--- config.mk ---
export PLATFORM = ihp-sg13g2
export DESIGN_NAME = apb_remote_poller_flat
export DESIGN_NICKNAME = d
export VERILOG_FILES = /design/src/rtl/apb_remote_poller_pkg.sv /design/src/rtl/apb_remote_poller_if.sv /design/src/rtl/apb_poll_timer.sv /design/src/rtl/apb_remote_poller.sv /design/src/flat_wrapper.sv
export SDC_FILE = /design/constraint.sdc
export NUM_CORES = 1
export LEC_CHECK = 0
export BUFFER_PORTS_ARGS = -buffer_cell sg13g2_buf_2
export CAP_MARGIN = 20
export CORE_MARGIN = 20
export CORE_UTILIZATION = 57
export CTS_CLUSTER_DIAMETER = 100
export DETAILED_ROUTE_END_ITERATION = 8
export GPL_TIMING_DRIVEN = 1
export PLACE_DENSITY = 0.91
export SYNTH_ARGS = -nofsm -noshare
export SYNTH_HDL_FRONTEND = slang
export SYNTH_SLANG_ARGS = --single-unit
--- constraint.sdc ---
create_clock -name clk -period 2.11 [get_ports clk]
set_input_delay 0.633 -clock clk [delete_from_list [all_inputs] [get_ports clk]]
set_output_delay 0.633 -clock clk [all_outputs]
set_load 0.01 [all_outputs]
--- src/rtl/apb_remote_poller_pkg.sv ---
// Shared types for the remote APB poller: FSM states, the latched request and strobe constants.
package apb_poller_pkg;

    typedef enum logic [1:0] {
        IDLE   = 2'd0,
        SETUP  = 2'd1,
        ACCESS = 2'd2,
        DONE   = 2'd3
    } state_t;

    typedef struct packed {
        logic [31:0] addr;
        logic [31:0] wdata;
        logic        write;
        logic        is_poll;
    } req_t;

    localparam logic [3:0] APB_STRB_ALL = 4'hF;
    localparam logic [3:0] APB_STRB_NONE = 4'h0;

endpackage

--- src/rtl/apb_remote_poller_if.sv ---
// APB bus bundle between the poller (requester) and the bridge completer port.
interface apb_remote_poller_if;
    logic [31:0] paddr;
    logic        psel;
    logic        penable;
    logic        pwrite;
    logic [31:0] pwdata;
    logic [3:0]  pstrb;
    logic        pready;
    logic [31:0] prdata;
    logic        pslverr;

    modport master (
        output paddr, psel, penable, pwrite, pwdata, pstrb,
        input  pready, prdata, pslverr
    );

    modport slave (
        input  paddr, psel, penable, pwrite, pwdata, pstrb,
        output pready, prdata, pslverr
    );
endinterface

--- src/rtl/apb_poll_timer.sv ---
// Heartbeat interval timer: reloading down-counter, one-cycle expire pulse at terminal count.
module apb_poll_timer #(
    parameter int INTERVAL = 156250
) (
    input  logic clk,
    input  logic rst,
    input  logic en,
    output logic expire
);
    localparam int W = $clog2(INTERVAL);
    localparam logic [W-1:0] RELOAD = W'(INTERVAL - 1);

    logic [W-1:0] cnt;

    always_ff @(posedge clk) begin
        if (rst) begin
            cnt <= RELOAD;
        end else if (!en || cnt == '0) begin
            cnt <= RELOAD;
        end else begin
            cnt <= cnt - W'(1);
        end
    end

    assign expire = en && (cnt == '0);
endmodule

--- src/rtl/apb_remote_poller.sv ---
// APB requester serving host commands and a periodic heartbeat read with access timeout.
// state  | meaning
// IDLE   | accept host command (priority) or pending heartbeat
// SETUP  | psel high, penable low, one cycle
// ACCESS | wait for pready or timeout
// DONE   | one-cycle response pulse, status update
module apb_remote_poller
    import apb_poller_pkg::*;
#(
    parameter int          POLL_INTERVAL  = 156250,
    parameter logic [31:0] POLL_ADDR      = 32'h0000_0000,
    parameter int          TIMEOUT_CYCLES = 1024,
    parameter int          FAIL_THRESHOLD = 3
) (
    input  logic        clk,
    input  logic        rst,
    input  logic        poll_en,
    input  logic        cmd_valid,
    output logic        cmd_ready,
    input  logic        cmd_write,
    input  logic [31:0] cmd_addr,
    input  logic [31:0] cmd_wdata,
    output logic        rsp_valid,
    output logic [31:0] rsp_rdata,
    output logic        rsp_err,
    output logic        rsp_timeout,
    output logic        rsp_is_poll,
    apb_remote_poller_if.master apb,
    output logic        link_up,
    output logic [15:0] poll_count,
    output logic [15:0] timeout_count
);
    localparam int TW = $clog2(TIMEOUT_CYCLES);
    localparam int FW = $clog2(FAIL_THRESHOLD + 1);
    localparam logic [TW-1:0] TO_LAST = TW'(TIMEOUT_CYCLES - 1);

    state_t        state, state_nxt;
    req_t          req;
    logic [TW-1:0] to_cnt;
    logic [31:0]   cap_rdata;
    logic          cap_err, cap_timeout;
    logic          poll_pending, poll_expire;
    logic [FW-1:0] fail_cnt;
    logic          accept_cmd, accept_poll, access_ok, access_abort, busy;

    apb_poll_timer #(.INTERVAL(POLL_INTERVAL)) u_timer (
        .clk    (clk),
        .rst    (rst),
        .en     (poll_en),
        .expire (poll_expire)
    );

    always_comb begin
        state_nxt    = state;
        accept_cmd   = 1'b0;
        accept_poll  = 1'b0;
        access_ok    = 1'b0;
        access_abort = 1'b0;
        case (state)
            IDLE: begin
                if (cmd_valid) begin
                    accept_cmd = 1'b1;
                    state_nxt  = SETUP;
                end else if (poll_pending) begin
                    accept_poll = 1'b1;
                    state_nxt   = SETUP;
                end
            end
            SETUP: state_nxt = ACCESS;
            ACCESS: begin
                // pready on the expiry cycle still wins over the abort
                access_ok    = apb.pready;
                access_abort = !apb.pready && (to_cnt == TO_LAST);
                if (access_ok || access_abort) state_nxt = DONE;
            end
            DONE: state_nxt = IDLE;
            default: state_nxt = IDLE;
        endcase
    end

    always_ff @(posedge clk) begin
        if (rst) state <= IDLE;
        else     state <= state_nxt;
    end

    always_ff @(posedge clk) begin
        if (rst) begin
            req           <= '0;
            to_cnt        <= '0;
            cap_rdata     <= '0;
            cap_err       <= 1'b0;
            cap_timeout   <= 1'b0;
            poll_pending  <= 1'b0;
            link_up       <= 1'b0;
            fail_cnt      <= '0;
            poll_count    <= '0;
            timeout_count <= '0;
        end else begin
            if (accept_cmd) begin
                req <= '{addr: cmd_addr, wdata: (cmd_write ? cmd_wdata : 32'h0),
                         write: cmd_write, is_poll: 1'b0};
            end else if (accept_poll) begin
                req <= '{addr: POLL_ADDR, wdata: 32'h0, write: 1'b0, is_poll: 1'b1};
            end

            to_cnt <= (state == ACCESS) ? to_cnt + TW'(1) : '0;

            if (access_ok) begin
                cap_rdata   <= req.write ? 32'h0 : apb.prdata;
                cap_err     <= apb.pslverr;
                cap_timeout <= 1'b0;
            end else if (access_abort) begin
                cap_rdata   <= 32'h0;
                cap_err     <= 1'b0;
                cap_timeout <= 1'b1;
            end

            // a further expiry while one is already pending is simply absorbed
            if (!poll_en)          poll_pending <= 1'b0;
            else if (accept_poll)  poll_pending <= 1'b0;
            else if (poll_expire)  poll_pending <= 1'b1;

            if (state == DONE) begin
                if (cap_timeout && timeout_count != 16'hFFFF)
                    timeout_count <= timeout_count + 16'd1;
                if (req.is_poll) begin
                    poll_count <= poll_count + 16'd1;
                    if (!cap_err && !cap_timeout) begin
                        link_up  <= 1'b1;
                        fail_cnt <= '0;
                    end else begin
                        if (fail_cnt != FW'(FAIL_THRESHOLD)) fail_cnt <= fail_cnt + FW'(1);
                        if (fail_cnt >= FW'(FAIL_THRESHOLD - 1)) link_up <= 1'b0;
                    end
                end
            end
        end
    end

    assign busy        = (state == SETUP) || (state == ACCESS);
    assign cmd_ready   = (state == IDLE) && !rst;

    assign apb.psel    = busy;
    assign apb.penable = (state == ACCESS);
    assign apb.paddr   = busy ? req.addr : 32'h0;
    assign apb.pwrite  = busy && req.write;
    assign apb.pwdata  = busy ? req.wdata : 32'h0;
    assign apb.pstrb   = (busy && req.write) ? APB_STRB_ALL : APB_STRB_NONE;

    assign rsp_valid   = (state == DONE);
    assign rsp_rdata   = rsp_valid ? cap_rdata : 32'h0;
    assign rsp_err     = rsp_valid && cap_err;
    assign rsp_timeout = rsp_valid && cap_timeout;
    assign rsp_is_poll = rsp_valid && req.is_poll;
endmodule

--- src/flat_wrapper.sv ---
// flat-port wrapper written by rule: the top's interface ports become plain ports
module apb_remote_poller_flat import apb_poller_pkg::*;
#(
    parameter int          POLL_INTERVAL  = 156250,
    parameter logic [31:0] POLL_ADDR      = 32'h0000_0000,
    parameter int          TIMEOUT_CYCLES = 1024,
    parameter int          FAIL_THRESHOLD = 3
)
  (clk, rst, poll_en, cmd_valid, cmd_ready, cmd_write, cmd_addr, cmd_wdata, rsp_valid, rsp_rdata, rsp_err, rsp_timeout, rsp_is_poll, link_up, poll_count, timeout_count, apb_paddr, apb_psel, apb_penable, apb_pwrite, apb_pwdata, apb_pstrb, apb_pready, apb_prdata, apb_pslverr);
  apb_remote_poller_if apb_i ();
  input  logic clk;
  input  logic rst;
  input  logic poll_en;
  input  logic cmd_valid;
  output logic cmd_ready;
  input  logic cmd_write;
  input  logic [31:0] cmd_addr;
  input  logic [31:0] cmd_wdata;
  output logic rsp_valid;
  output logic [31:0] rsp_rdata;
  output logic rsp_err;
  output logic rsp_timeout;
  output logic rsp_is_poll;
  output logic link_up;
  output logic [15:0] poll_count;
  output logic [15:0] timeout_count;
  output wire logic [$bits(apb_i.paddr)-1:0] apb_paddr;
  output wire logic [$bits(apb_i.psel)-1:0] apb_psel;
  output wire logic [$bits(apb_i.penable)-1:0] apb_penable;
  output wire logic [$bits(apb_i.pwrite)-1:0] apb_pwrite;
  output wire logic [$bits(apb_i.pwdata)-1:0] apb_pwdata;
  output wire logic [$bits(apb_i.pstrb)-1:0] apb_pstrb;
  input wire logic [$bits(apb_i.pready)-1:0] apb_pready;
  input wire logic [$bits(apb_i.prdata)-1:0] apb_prdata;
  input wire logic [$bits(apb_i.pslverr)-1:0] apb_pslverr;
  assign apb_paddr = apb_i.paddr;
  assign apb_psel = apb_i.psel;
  assign apb_penable = apb_i.penable;
  assign apb_pwrite = apb_i.pwrite;
  assign apb_pwdata = apb_i.pwdata;
  assign apb_pstrb = apb_i.pstrb;
  assign apb_i.pready = apb_pready;
  assign apb_i.prdata = apb_prdata;
  assign apb_i.pslverr = apb_pslverr;
  apb_remote_poller #(.POLL_INTERVAL(POLL_INTERVAL), .POLL_ADDR(POLL_ADDR), .TIMEOUT_CYCLES(TIMEOUT_CYCLES), .FAIL_THRESHOLD(FAIL_THRESHOLD)) u_core (.clk(clk), .rst(rst), .poll_en(poll_en), .cmd_valid(cmd_valid), .cmd_ready(cmd_ready), .cmd_write(cmd_write), .cmd_addr(cmd_addr), .cmd_wdata(cmd_wdata), .rsp_valid(rsp_valid), .rsp_rdata(rsp_rdata), .rsp_err(rsp_err), .rsp_timeout(rsp_timeout), .rsp_is_poll(rsp_is_poll), .apb(apb_i), .link_up(link_up), .poll_count(poll_count), .timeout_count(timeout_count));
endmodule
==> metrics.md, run 1 <==
| Metric | Value |
|---|---|
| CP endpoint kind | `primary output` |
| Total Routing Usage GR | `11.3%` |
| CTS sink count | `166` |
| Die H | `198 um` |
| Port Buf Inserts | `243` |
| Ys flop type | `dfrbpq_1` |
| Max FO, Critical Path | `8` |
| Diode count | `0` |
| Tap cells | `0` |
| GR peak layer | `Metal2` |
| Compound-Gate Fraction of Synth Area | `10.3%` |
| Placeable Area | `24,400 um2` |
| Slowest stage delay, CP | `250 ps` |
| Die W | `198 um` |
| Register bit total from synthesis | `166` |
| Hold-fix buffers, CTS | `0` |
| Final net count | `1,423` |
| Htree depth | `5` |
| Metal3 GRT Util | `16.7%` |
| Simple-gate share of the synthesized area | `22.6%` |
| Skew final | `6.70 ps` |
| VDD IR-drop max | `0.00561 V` |
| Hold Path Class | `register to register` |
| Site Rows | `41` |
| Syn Inst Count | `838` |
| Final setup fails | `0` |
| Placed instance count | `1,268` |
| CTS Root Buffer Type | `buf_8` |
| Critical path launch point type | `register` |
| Final hold violation count | `0` |
| Synthesized area | `14,200 um2` |
| Share of cells above drive strength 1 | `23.0%` |
| WP data arrival | `1350 ps` |
| Largest family of logic cells by synthesized area | `simple AND/OR/NAND/NOR gates` |
| DRC viols | `0` |
| CTS Buffer Depth | `3` |
| YS warnings | `1` |
| Final GP Congestion | `0.607` |
| Yosys cell types | `31` |
| Commonest non-fill, non-tap cell in the layout | `buf_2` |
| Non-Filler Instances | `1,324` |
| Routed len/inst | `25.2 um` |
| DR vias/cell | `5.52` |
| Pwr Total | `8260 uW` |
| Total CTS buffers | `49` |
| Status | `finished with violations` |
| Sequential area share after synthesis | `57.4%` |
| GRT overflow | `0` |
| Vias in the first global route | `7,341` |
| Fin Setup TNS | `0 ps` |
| Worst-Margin Slew | `377 ps` |
| Post-Route WL | `33.4 mm` |
| XOR/XNOR Fraction of Synth Area | `2.56%` |
| Critical path cell sequence | `xor2_1 -> buf_2 -> buf_1 -> buf_1 -> and2_1 -> buf_2` |
| Global-route wire length before repair | `50.7 mm` |
| IO Pins | `244` |
| Final min period | `1990 ps` |
| Relative slew slack | `85.0%` |
| Most frequent cells in the layout | `buf_2, dfrbpq_1, tiehi` |
| Dpl hpwl | `25.7 mm` |
| Req. time, crit path | `1480 ps` |
| Clock latency on the worst-skew pair | `370 ps` |
| Grt Metal4 use | `0.947%` |
| Antenna violations before repair | `0` |
| CP delay by family, top | `buffers and inverters` |
| Max Fclk | `503 MHz` |
| Critical path class | `register to primary output` |
| Filler Cell Count | `941` |
| Max-fanout violation count | `1` |
| RSZ-0062 raised after global routing | `no` |
| Leak | `0.470 uW` |
| Worst path bufs/invs | `4` |
| Initial Utilization | `58.1%` |
| Largest net degree at the start of global routing | `17` |
| Layout area overhead | `35.6%` |
| GR Layer Usage Metal2 | `28.9%` |
| Pins over their slew limit | `0` |
| Slowest cell on crit path | `dfrbpq_1` |
| First DRT Iteration DRCs | `411` |
| Routed Antenna Nets | `0` |
| Die ar. | `39,100 um2` |
| DRT Pass-1 Iters | `5` |
| Vias | `7,306` |
| CTS tree | `done` |
| P per Cell Area | `430 nW/um2` |
| Max-cap violations | `0` |
| Final worst path period share | `94.2%` |
| Mux share of post-synthesis cell area | `1.15%` |
| Clk slew on worst S/H paths | `30 ps` |
| Mean Syn Cell Area | `16.9 um2` |
| Failing checks | `max-fanout violations` |
-- path summary, 6_finish.rpt --
| check | from | end | slack, ps | cells after the start |
|---|---|---|---|---|
| setup / recovery | u_core.state[0] | apb_pwdata[15] | 120 | 6 |
| hold / removal | u_core.cap_rdata[17] | u_core.cap_rdata[17] | 300 | 2 |
| setup reg to reg | u_core.state[1] | u_core.poll_count[12] | 510 | 8 |
| hold reg to reg | u_core.cap_rdata[17] | u_core.cap_rdata[17] | 300 | 2 |
-- state kept, by name, indices dropped and copies added, names as in the netlist --
register	flops
u_core.poll_count	16
u_core.poll_pending	1
u_core.link_up	1
u_core.state	2
u_core.cap_timeout	1
u_core.timeout_count	16
u_core.cap_err	1
u_core.req	66
u_core.fail_cnt	2
u_core.u_timer.cnt	18
u_core.cap_rdata	32
u_core.to_cnt	10
-- cell families after synthesis --
logic type             Yosys count
AND/OR/NAND/NOR                374
multiplexers                     9
other                            1
AO/OA/AOI/OAI                  146
buffers and inverters          117
XOR/XNOR                        25
flip-flops                     166
-- power by group --
part           internal [uW]  total [uW]  switching (uW)
clock network           2250        3270            1010
logic                    209         548             339
registers               4400        4440            44.0
total                   6860        8260            1390
-- cell type report --
cell class                      instances  area, um2  share of cell area [%]
Clock buffer                           49       1500                    7.83
Clock inverter                          6       32.7                   0.170
Tie cell                              166       1200                    6.27
Timing Repair Buffer                  332       2860                    14.9
Multi-Input combinational cell        554       5190                    27.0
Sequential cell                       166       8130                    42.3
Inverter                               51        278                    1.45
-- per-layer routing --
metal	vias to the layer above	wire length, um
Metal3	250	14100
Metal5	-	23
Metal4	6	1700
Metal2	3318	17600
Metal1	3732	-
-- synth_stat cells (11+ instances only) --
cell type    n  area, um2
a21oi_1     25        227
a22oi_1     67        727
and2_1      74        671
buf_1       51        370
dfrbpq_1   166       8130
inv_1       51        278
nand2_1     55        399
nand3_1     16        145
nand4_1     11        120
nor2_1     147       1070
nor3_1      19        172
o21ai_1     51        463
xnor2_1     11        160
xor2_1      14        203
-- repair_timing --
action,CTS,global route
endpoints found under the setup margin,16,28
gates resized for setup,0,7
setup buffers,1,0
pin swaps,1,0
-- stage by stage --
step / utilization [%] / area (um2) / hold WS, ps / worst slack (ps)
after detailed placement: 72.3 / 17600 / 294 / 321
after CTS: 78.7 / 19200 / 303 / 23.4
after floorplan: - / 15400 / 273 / 316
after global placement: 72.3 / 17600 / 290 / 399
after global routing: 78.7 / 19200 / 323 / 0.799
final: 78.7 / 19200 / 302 / 123
-- tightest hold or removal path: stages (launching register included) --
cell and delay (ps):
dfrbpq_1 160, inv_1 40, o21ai_1 60
(Power assumes the default switching activity.)
==> inputs of run 2 (changes only) <==
==> constraint.sdc (replaced) <==
create_clock -name clk -period 2.11 [get_ports clk]
set_input_delay 0.422 -clock clk [delete_from_list [all_inputs] [get_ports clk]]
set_output_delay 0.422 -clock clk [all_outputs]
set_load 0.01 [all_outputs]
==> run 2 against run 1 <==
- register-to-register slack lost 30 ps
- largest cell class unchanged
- total power grew 0.31%
- clock skew rose by 0.80 ps
- routed wire length rose by 0.50%
- critical path depth fell by 1
- the flow still finishes with violations (max-fanout violations)
- worst hold slack worse by 92 ps
- largest power group unchanged
- sequential power about the same
- combinational power rose by 1%
- critical endpoint is now apb_pwdata[22]
- core utilization down 0.097 points
==> metrics.md, run 2 (synthesis gave the netlist of run 1 again) <==
| Metric | Value |
|---|---|
| Layout area overhead | `35.4% (was 35.6%)` |
| VDD IR-drop max | `0.00508 V (was 0.00561 V)` |
| Vias in the first global route | `7,127 (was 7,341)` |
| Pins over their slew limit | `0 (unchanged)` |
| RSZ-0062 raised after global routing | `no (unchanged)` |
| Failing checks | `max-fanout violations (unchanged)` |
| Max Fclk | `504 MHz (was 503 MHz)` |
| Global-route wire length before repair | `50.4 mm (was 50.7 mm)` |
| DRC viols | `0 (unchanged)` |
| Relative slew slack | `80.8% (was 85.0%)` |
| Req. time, crit path | `1690 ps (was 1480 ps)` |
| First DRT Iteration DRCs | `398 (was 411)` |
| Die W | `198 um (unchanged)` |
| CTS Buffer Depth | `3 (unchanged)` |
| Biggest regs | `u_core.req (66), u_core.cap_rdata (32), u_core.u_timer.cnt (18) (unchanged)` |
| Post-CTS Repair Setup Buffers | `0 (was 1)` |
| Hold Slack | `211 ps (was 302 ps)` |
| Die ar. | `39,100 um2 (unchanged)` |
| Antenna violations before repair | `0 (unchanged)` |
| Port Buf Inserts | `243 (unchanged)` |
| Largest net degree at the start of global routing | `17 (unchanged)` |
| Final setup fails | `0 (unchanged)` |
| P per Cell Area | `432 nW/um2 (was 430 nW/um2)` |
| RR Startpoint | `u_core.to_cnt[0] (was u_core.state[1])` |
| Final worst path period share | `94.1% (was 94.2%)` |
| Vias | `7,166 (was 7,306)` |
| CTS Root Buffer Type | `buf_8 (unchanged)` |
| IO Pins | `244 (unchanged)` |
| Fin Setup TNS | `0 ps (unchanged)` |
| Total CTS buffers | `49 (unchanged)` |
| Critical path class | `register to primary output (unchanged)` |
| WP data arrival | `1560 ps (was 1350 ps)` |
| Fin util | `78.6% (was 78.7%)` |
| GRT overflow | `0 (unchanged)` |
| R2r setup slk | `480 ps (was 510 ps)` |
| Clk slew on worst S/H paths | `30 ps (about the same)` |
| Final GP Congestion | `0.607 (about the same)` |
| Hold Startpoint | `apb_prdata[21] (was u_core.cap_rdata[17])` |
| Slowest cell on crit path | `xor2_1 (was dfrbpq_1)` |
| CTS tree | `done (unchanged)` |
| Skew final | `7.50 ps (was 6.70 ps)` |
| Tap cells | `0 (unchanged)` |
| DRT Pass-1 Iters | `5 (unchanged)` |
| CTS sink count | `166 (unchanged)` |
| Worst-Margin Slew | `481 ps (was 377 ps)` |
| Hold Path Stages | `3 (was 2)` |
| R2r endpoint | `u_core.cap_rdata[17] (was u_core.poll_count[12])` |
| Die H | `198 um (unchanged)` |
| Largest Register | `u_core.req (unchanged)` |
| Initial Utilization | `58.1% (unchanged)` |
| Slowest stage delay, CP | `380 ps (was 250 ps)` |
| Critical path cell sequence | `xor2_1 -> buf_2 -> buf_1 -> and2_1 -> buf_2 (was xor2_1 -> buf_2 -> buf_1 -> buf_1 -> and2_1 -> buf_2)` |
| Diode count | `0 (unchanged)` |
| Placeable Area | `24,400 um2 (unchanged)` |
| Clock latency on the worst-skew pair | `370 ps (about the same)` |
| Post-Route WL | `33.6 mm (was 33.4 mm)` |
| Pwr Total | `8280 uW (was 8260 uW)` |
| Max FFs per register | `66 (unchanged)` |
| Leak | `0.470 uW (about the same)` |
| Htree depth | `5 (unchanged)` |
| Max-cap violations | `0 (unchanged)` |
| Commonest non-fill, non-tap cell in the layout | `buf_2 (unchanged)` |
| Total Routing Usage GR | `11.2% (was 11.3%)` |
| Status | `finished with violations (unchanged)` |
| Hold Path Class | `primary input to register (was register to register)` |
| Final hold violation count | `0 (unchanged)` |
| Final net count | `1,416 (was 1,423)` |
| Dpl hpwl | `25.8 mm (was 25.7 mm)` |
| Max FO, Critical Path | `8 (unchanged)` |
| CP endpoint kind | `primary output (unchanged)` |
| Site Rows | `41 (unchanged)` |
| Place WS | `475 ps (was 321 ps)` |
| Most frequent cells in the layout | `buf_2, dfrbpq_1, tiehi (unchanged)` |
| Critical path launch point type | `register (unchanged)` |
| Final min period | `1980 ps (was 1990 ps)` |
| Most used cell, CP | `buf_2` |
| Final worst slack | `125 ps (was 123 ps)` |
| Routed Antenna Nets | `0 (unchanged)` |
| DR vias/cell | `5.44 (was 5.52)` |
| Routed len/inst | `25.5 um (was 25.2 um)` |
| Hold Path End | `u_core.cap_rdata[21] (was u_core.cap_rdata[17])` |
| R2R depth | `5 (was 8)` |
| Share of cells above drive strength 1 | `22.9% (was 23.0%)` |
| Max-fanout violation count | `1 (unchanged)` |
[run 2: area by class of cell]
| class | count | area [um2] |
|---|---|---|
| multi-input combinational | 554 | 5190 |
| inverter | 51 | 278 |
| fill | 954 | 5220 |
| clock inverter | 6 | 32.7 |
| clock buffer | 49 | 1500 |
| tie | 166 | 1200 |
| timing repair buffer | 325 | 2840 |
| sequential | 166 | 8130 |
[run 2: critical path, delay by kind of cell, from the launching register on]
family	cells	cell delay [ps]
buffers and inverters	3	420
XOR/XNOR	1	380
flip-flops	1	270
AND/OR/NAND/NOR	1	120
[run 2: stage by stage]
stage	area, um2	cells
after floorplan	15400	1003
after global placement	17600	1262
after detailed placement	17600	1262
after CTS	19200	1317
after global routing	19200	1317
final	19200	1317
[run 2: where the power goes]
part	switching, uW	internal [uW]
combinational	340	216
sequential	44.8	4400
clock	1030	2260
[run 2: what timing repair did]
action,in CTS,in global routing
hold buffers,0,0
resized for setup,0,1
setup endpoints to repair,0,4
[run 2: worst max-delay path by stage]
stage	start	to	slack [ps]	cells after the start
6_report	u_core.state[0]	apb_pwdata[22]	130	5
5_1_grt	u_core.state[0]	apb_paddr[9]	20	5
4_1_cts	u_core.state[1]	rsp_rdata[26]	100	6
3_5_place_dp	rst	u_core.cap_rdata[17]	480	6
3_3_place_gp	cmd_valid	u_core.req[54]	540	6
2_1_floorplan	rst	cmd_ready	740	4
[run 2: per-layer routing]
| layer | wire length [um] | global-route usage, % | vias to the layer above | share of wire (%) |
|---|---|---|---|---|
| Metal4 | 1080 | 0.308 | 0 | 3.2 |
| Metal1 | - | - | 3721 | - |
| Metal5 | 0 | 0 | - | 0 |
| Metal3 | 13900 | 16.2 | 170 | 41 |
| Metal2 | 18600 | 29.9 | 3275 | 55 |
==> inputs of run 3 (changes only) <==
- GPL_TIMING_DRIVEN: 1 -> 0
- MAX_ROUTING_LAYER: unset -> Metal4
==> run 3 against run 2 <==
- the run still ends with max-fanout violations unresolved
- sequential share of layout area decreased by 0.69 points
- first-iteration DRC count up 8.5%
- total power rose by 0.41%
- global-route usage increased by 5.0 points
- design area increased by 1.6%
- register-to-register slack improved by 80 ps
- sequential cell count unchanged
- final cell count grew 2.6%
- die area did not move
- sequential power about the same
- largest power group unchanged
==> metrics.md, run 3 (synthesis gave the netlist of run 1 again) <==
| Metric | Value |
|---|---|
| Die W | `198 um (unchanged)` |
| P per Cell Area | `426 nW/um2 (was 432 nW/um2)` |
| CTS tree | `done (unchanged)` |
| Most used cell, CP | `buf_2 (unchanged)` |
| Die ar. | `39,100 um2 (unchanged)` |
| Slowest stage delay, CP | `180 ps (was 380 ps)` |
| Final worst path period share | `94.4% (was 94.1%)` |
| Max-fanout violation count | `1 (unchanged)` |
| CTS sink count | `166 (unchanged)` |
| Diode count | `0 (unchanged)` |
| Routed len/inst | `25.7 um (was 25.5 um)` |
| Worst-Margin Slew | `369 ps (was 481 ps)` |
| Die H | `198 um (unchanged)` |
| Commonest non-fill, non-tap cell in the layout | `buf_2 (unchanged)` |
| Max FFs per register | `66 (unchanged)` |
| CTS Buffer Depth | `3 (unchanged)` |
| Critical path cell sequence | `buf_8 -> buf_2 -> xor2_1 -> buf_2 -> buf_4 -> buf_1 -> buf_2 -> and2_1 -> buf_2 (was xor2_1 -> buf_2 -> buf_1 -> and2_1 -> buf_2)` |
| Finished Cell Area | `19,500 um2 (was 19,200 um2)` |
| Max-cap violations | `0 (unchanged)` |
| Antenna violations before repair | `0 (unchanged)` |
| VDD IR-drop max | `0.00449 V (was 0.00508 V)` |
| Relative slew slack | `85.3% (was 80.8%)` |
| Htree depth | `5 (unchanged)` |
| Final min period | `1990 ps (was 1980 ps)` |
| Slowest cell on crit path | `dfrbpq_1 (was xor2_1)` |
| Layout area overhead | `37.6% (was 35.4%)` |
| Final hold violation count | `0 (unchanged)` |
| Critical path launch point type | `register (unchanged)` |
| Placeable Area | `24,400 um2 (unchanged)` |
| Final worst slack | `117 ps (was 125 ps)` |
| Tap cells | `0 (unchanged)` |
| Clock latency on the worst-skew pair | `370 ps (about the same)` |
| Largest net degree at the start of global routing | `17 (unchanged)` |
| Final GP Congestion | `0.765 (was 0.607)` |
| Most frequent cells in the layout | `buf_2, dfrbpq_1, tiehi (unchanged)` |
| Share of cells above drive strength 1 | `23.7% (was 22.9%)` |
| Post-Route WL | `34.8 mm (was 33.6 mm)` |
| Global-route wire length before repair | `51.9 mm (was 50.4 mm)` |
| Place WS | `-6.15 ps (was 475 ps)` |
| GRT overflow | `0 (unchanged)` |
| Hold Path Class | `primary input to register (unchanged)` |
| DR vias/cell | `5.45 (was 5.44)` |
| Max Fclk | `502 MHz (was 504 MHz)` |
| DRT Pass-1 Iters | `5 (unchanged)` |
| Hold-fix buffers, CTS | `0 (unchanged)` |
| Failing checks | `max-fanout violations (unchanged)` |
| Placed inst area | `17,900 um2 (was 17,600 um2)` |
| Clk slew on worst S/H paths | `30 ps (about the same)` |
| IO Pins | `244 (unchanged)` |
| Final setup fails | `0 (unchanged)` |
| Critical path class | `register to primary output (unchanged)` |
| Biggest regs | `u_core.req (66), u_core.cap_rdata (32), u_core.u_timer.cnt (18) (unchanged)` |
| Skew final | `7.06 ps (was 7.50 ps)` |
| DRC viols | `0 (unchanged)` |
| Routed Antenna Nets | `0 (unchanged)` |
| RSZ-0062 raised after global routing | `no (unchanged)` |
| Port Buf Inserts | `242 (was 243)` |
| Total Routing Usage GR | `16.2% (was 11.2%)` |
| Leak | `0.450 uW (was 0.470 uW)` |
| Dpl hpwl | `27.2 mm (was 25.8 mm)` |
| Req. time, crit path | `1690 ps (about the same)` |
| Status | `finished with violations (unchanged)` |
| Final net count | `1,450 (was 1,416)` |
| Vias | `7,368 (was 7,166)` |
| Largest Register | `u_core.req (unchanged)` |
| WP data arrival | `1570 ps (was 1560 ps)` |
| CTS Root Buffer Type | `buf_8 (unchanged)` |
| Site Rows | `41 (unchanged)` |
| Initial Utilization | `58.1% (unchanged)` |
| Total CTS buffers | `49 (unchanged)` |
| Vias in the first global route | `7,224 (was 7,127)` |
| Max FO, Critical Path | `8 (unchanged)` |
| First DRT Iteration DRCs | `432 (was 398)` |
| Pins over their slew limit | `0 (unchanged)` |
| CP endpoint kind | `primary output (unchanged)` |
==> run 3: layout make-up <==
type | count | area [um2]
sequential | 166 | 8130
timing repair buffer | 293 | 2590
buffer | 66 | 562
fill | 973 | 4900
clock inverter | 6 | 32.7
inverter | 51 | 278
tie | 166 | 1200
clock buffer | 49 | 1500
multi-input combinational | 554 | 5190
==> run 3: routing by layer <==
layer	track usage [%]	wire length, um
Metal2	30.9	18900
Metal3	17.2	14600
Metal4	0.0913	1250
Metal5	-	0
==> run 3: timing repair <==
item,CTS,global route
setup buffers,1,2
setup endpoints to repair,75,71
pin swaps,1,0
resized for setup,8,4
cloned,0,0
==> run 3: path summary, 6_finish.rpt <==
| kind | cells after the start | slack (ps) | start | end |
|---|---|---|---|---|
| worst min-delay path | 3 | 210 | apb_prdata[18] | u_core.cap_rdata[18] |
| worst min register to register | 2 | 300 | u_core.cap_rdata[17] | u_core.cap_rdata[17] |
| worst max-delay path | 9 | 120 | u_core.state[1] | apb_paddr[13] |
| worst max register to register | 10 | 560 | u_core.state[0] | u_core.req[42] |
==> run 3: worst max-delay path, delay by kind of cell (launching register included) <==
family / cells / cell delay [ps]
xor gates and xnor gates: 1 / 140
and+or+nand+nor: 1 / 130
buffers and inverters: 7 / 750
DFF: 1 / 180
==> run 3: power breakdown <==
group          switching [uW]  internal [uW]
Clock                    1030           2260
Sequential               35.0           4400
Combinational             366            235
==> run 3: through the flow <==
stage	power [uW]	utilization [%]	TNS [ps]	hold WS [ps]	cells
global route	8550	79.9	0	178	1351
finish	8310	79.9	0	211	1351
CTS	8320	79.8	0	186	1348
global placement	4960	72.0	0	291	1245
floorplan	4760	-	0	273	1003
detailed placement	5030	73.4	-6.15	293	1292
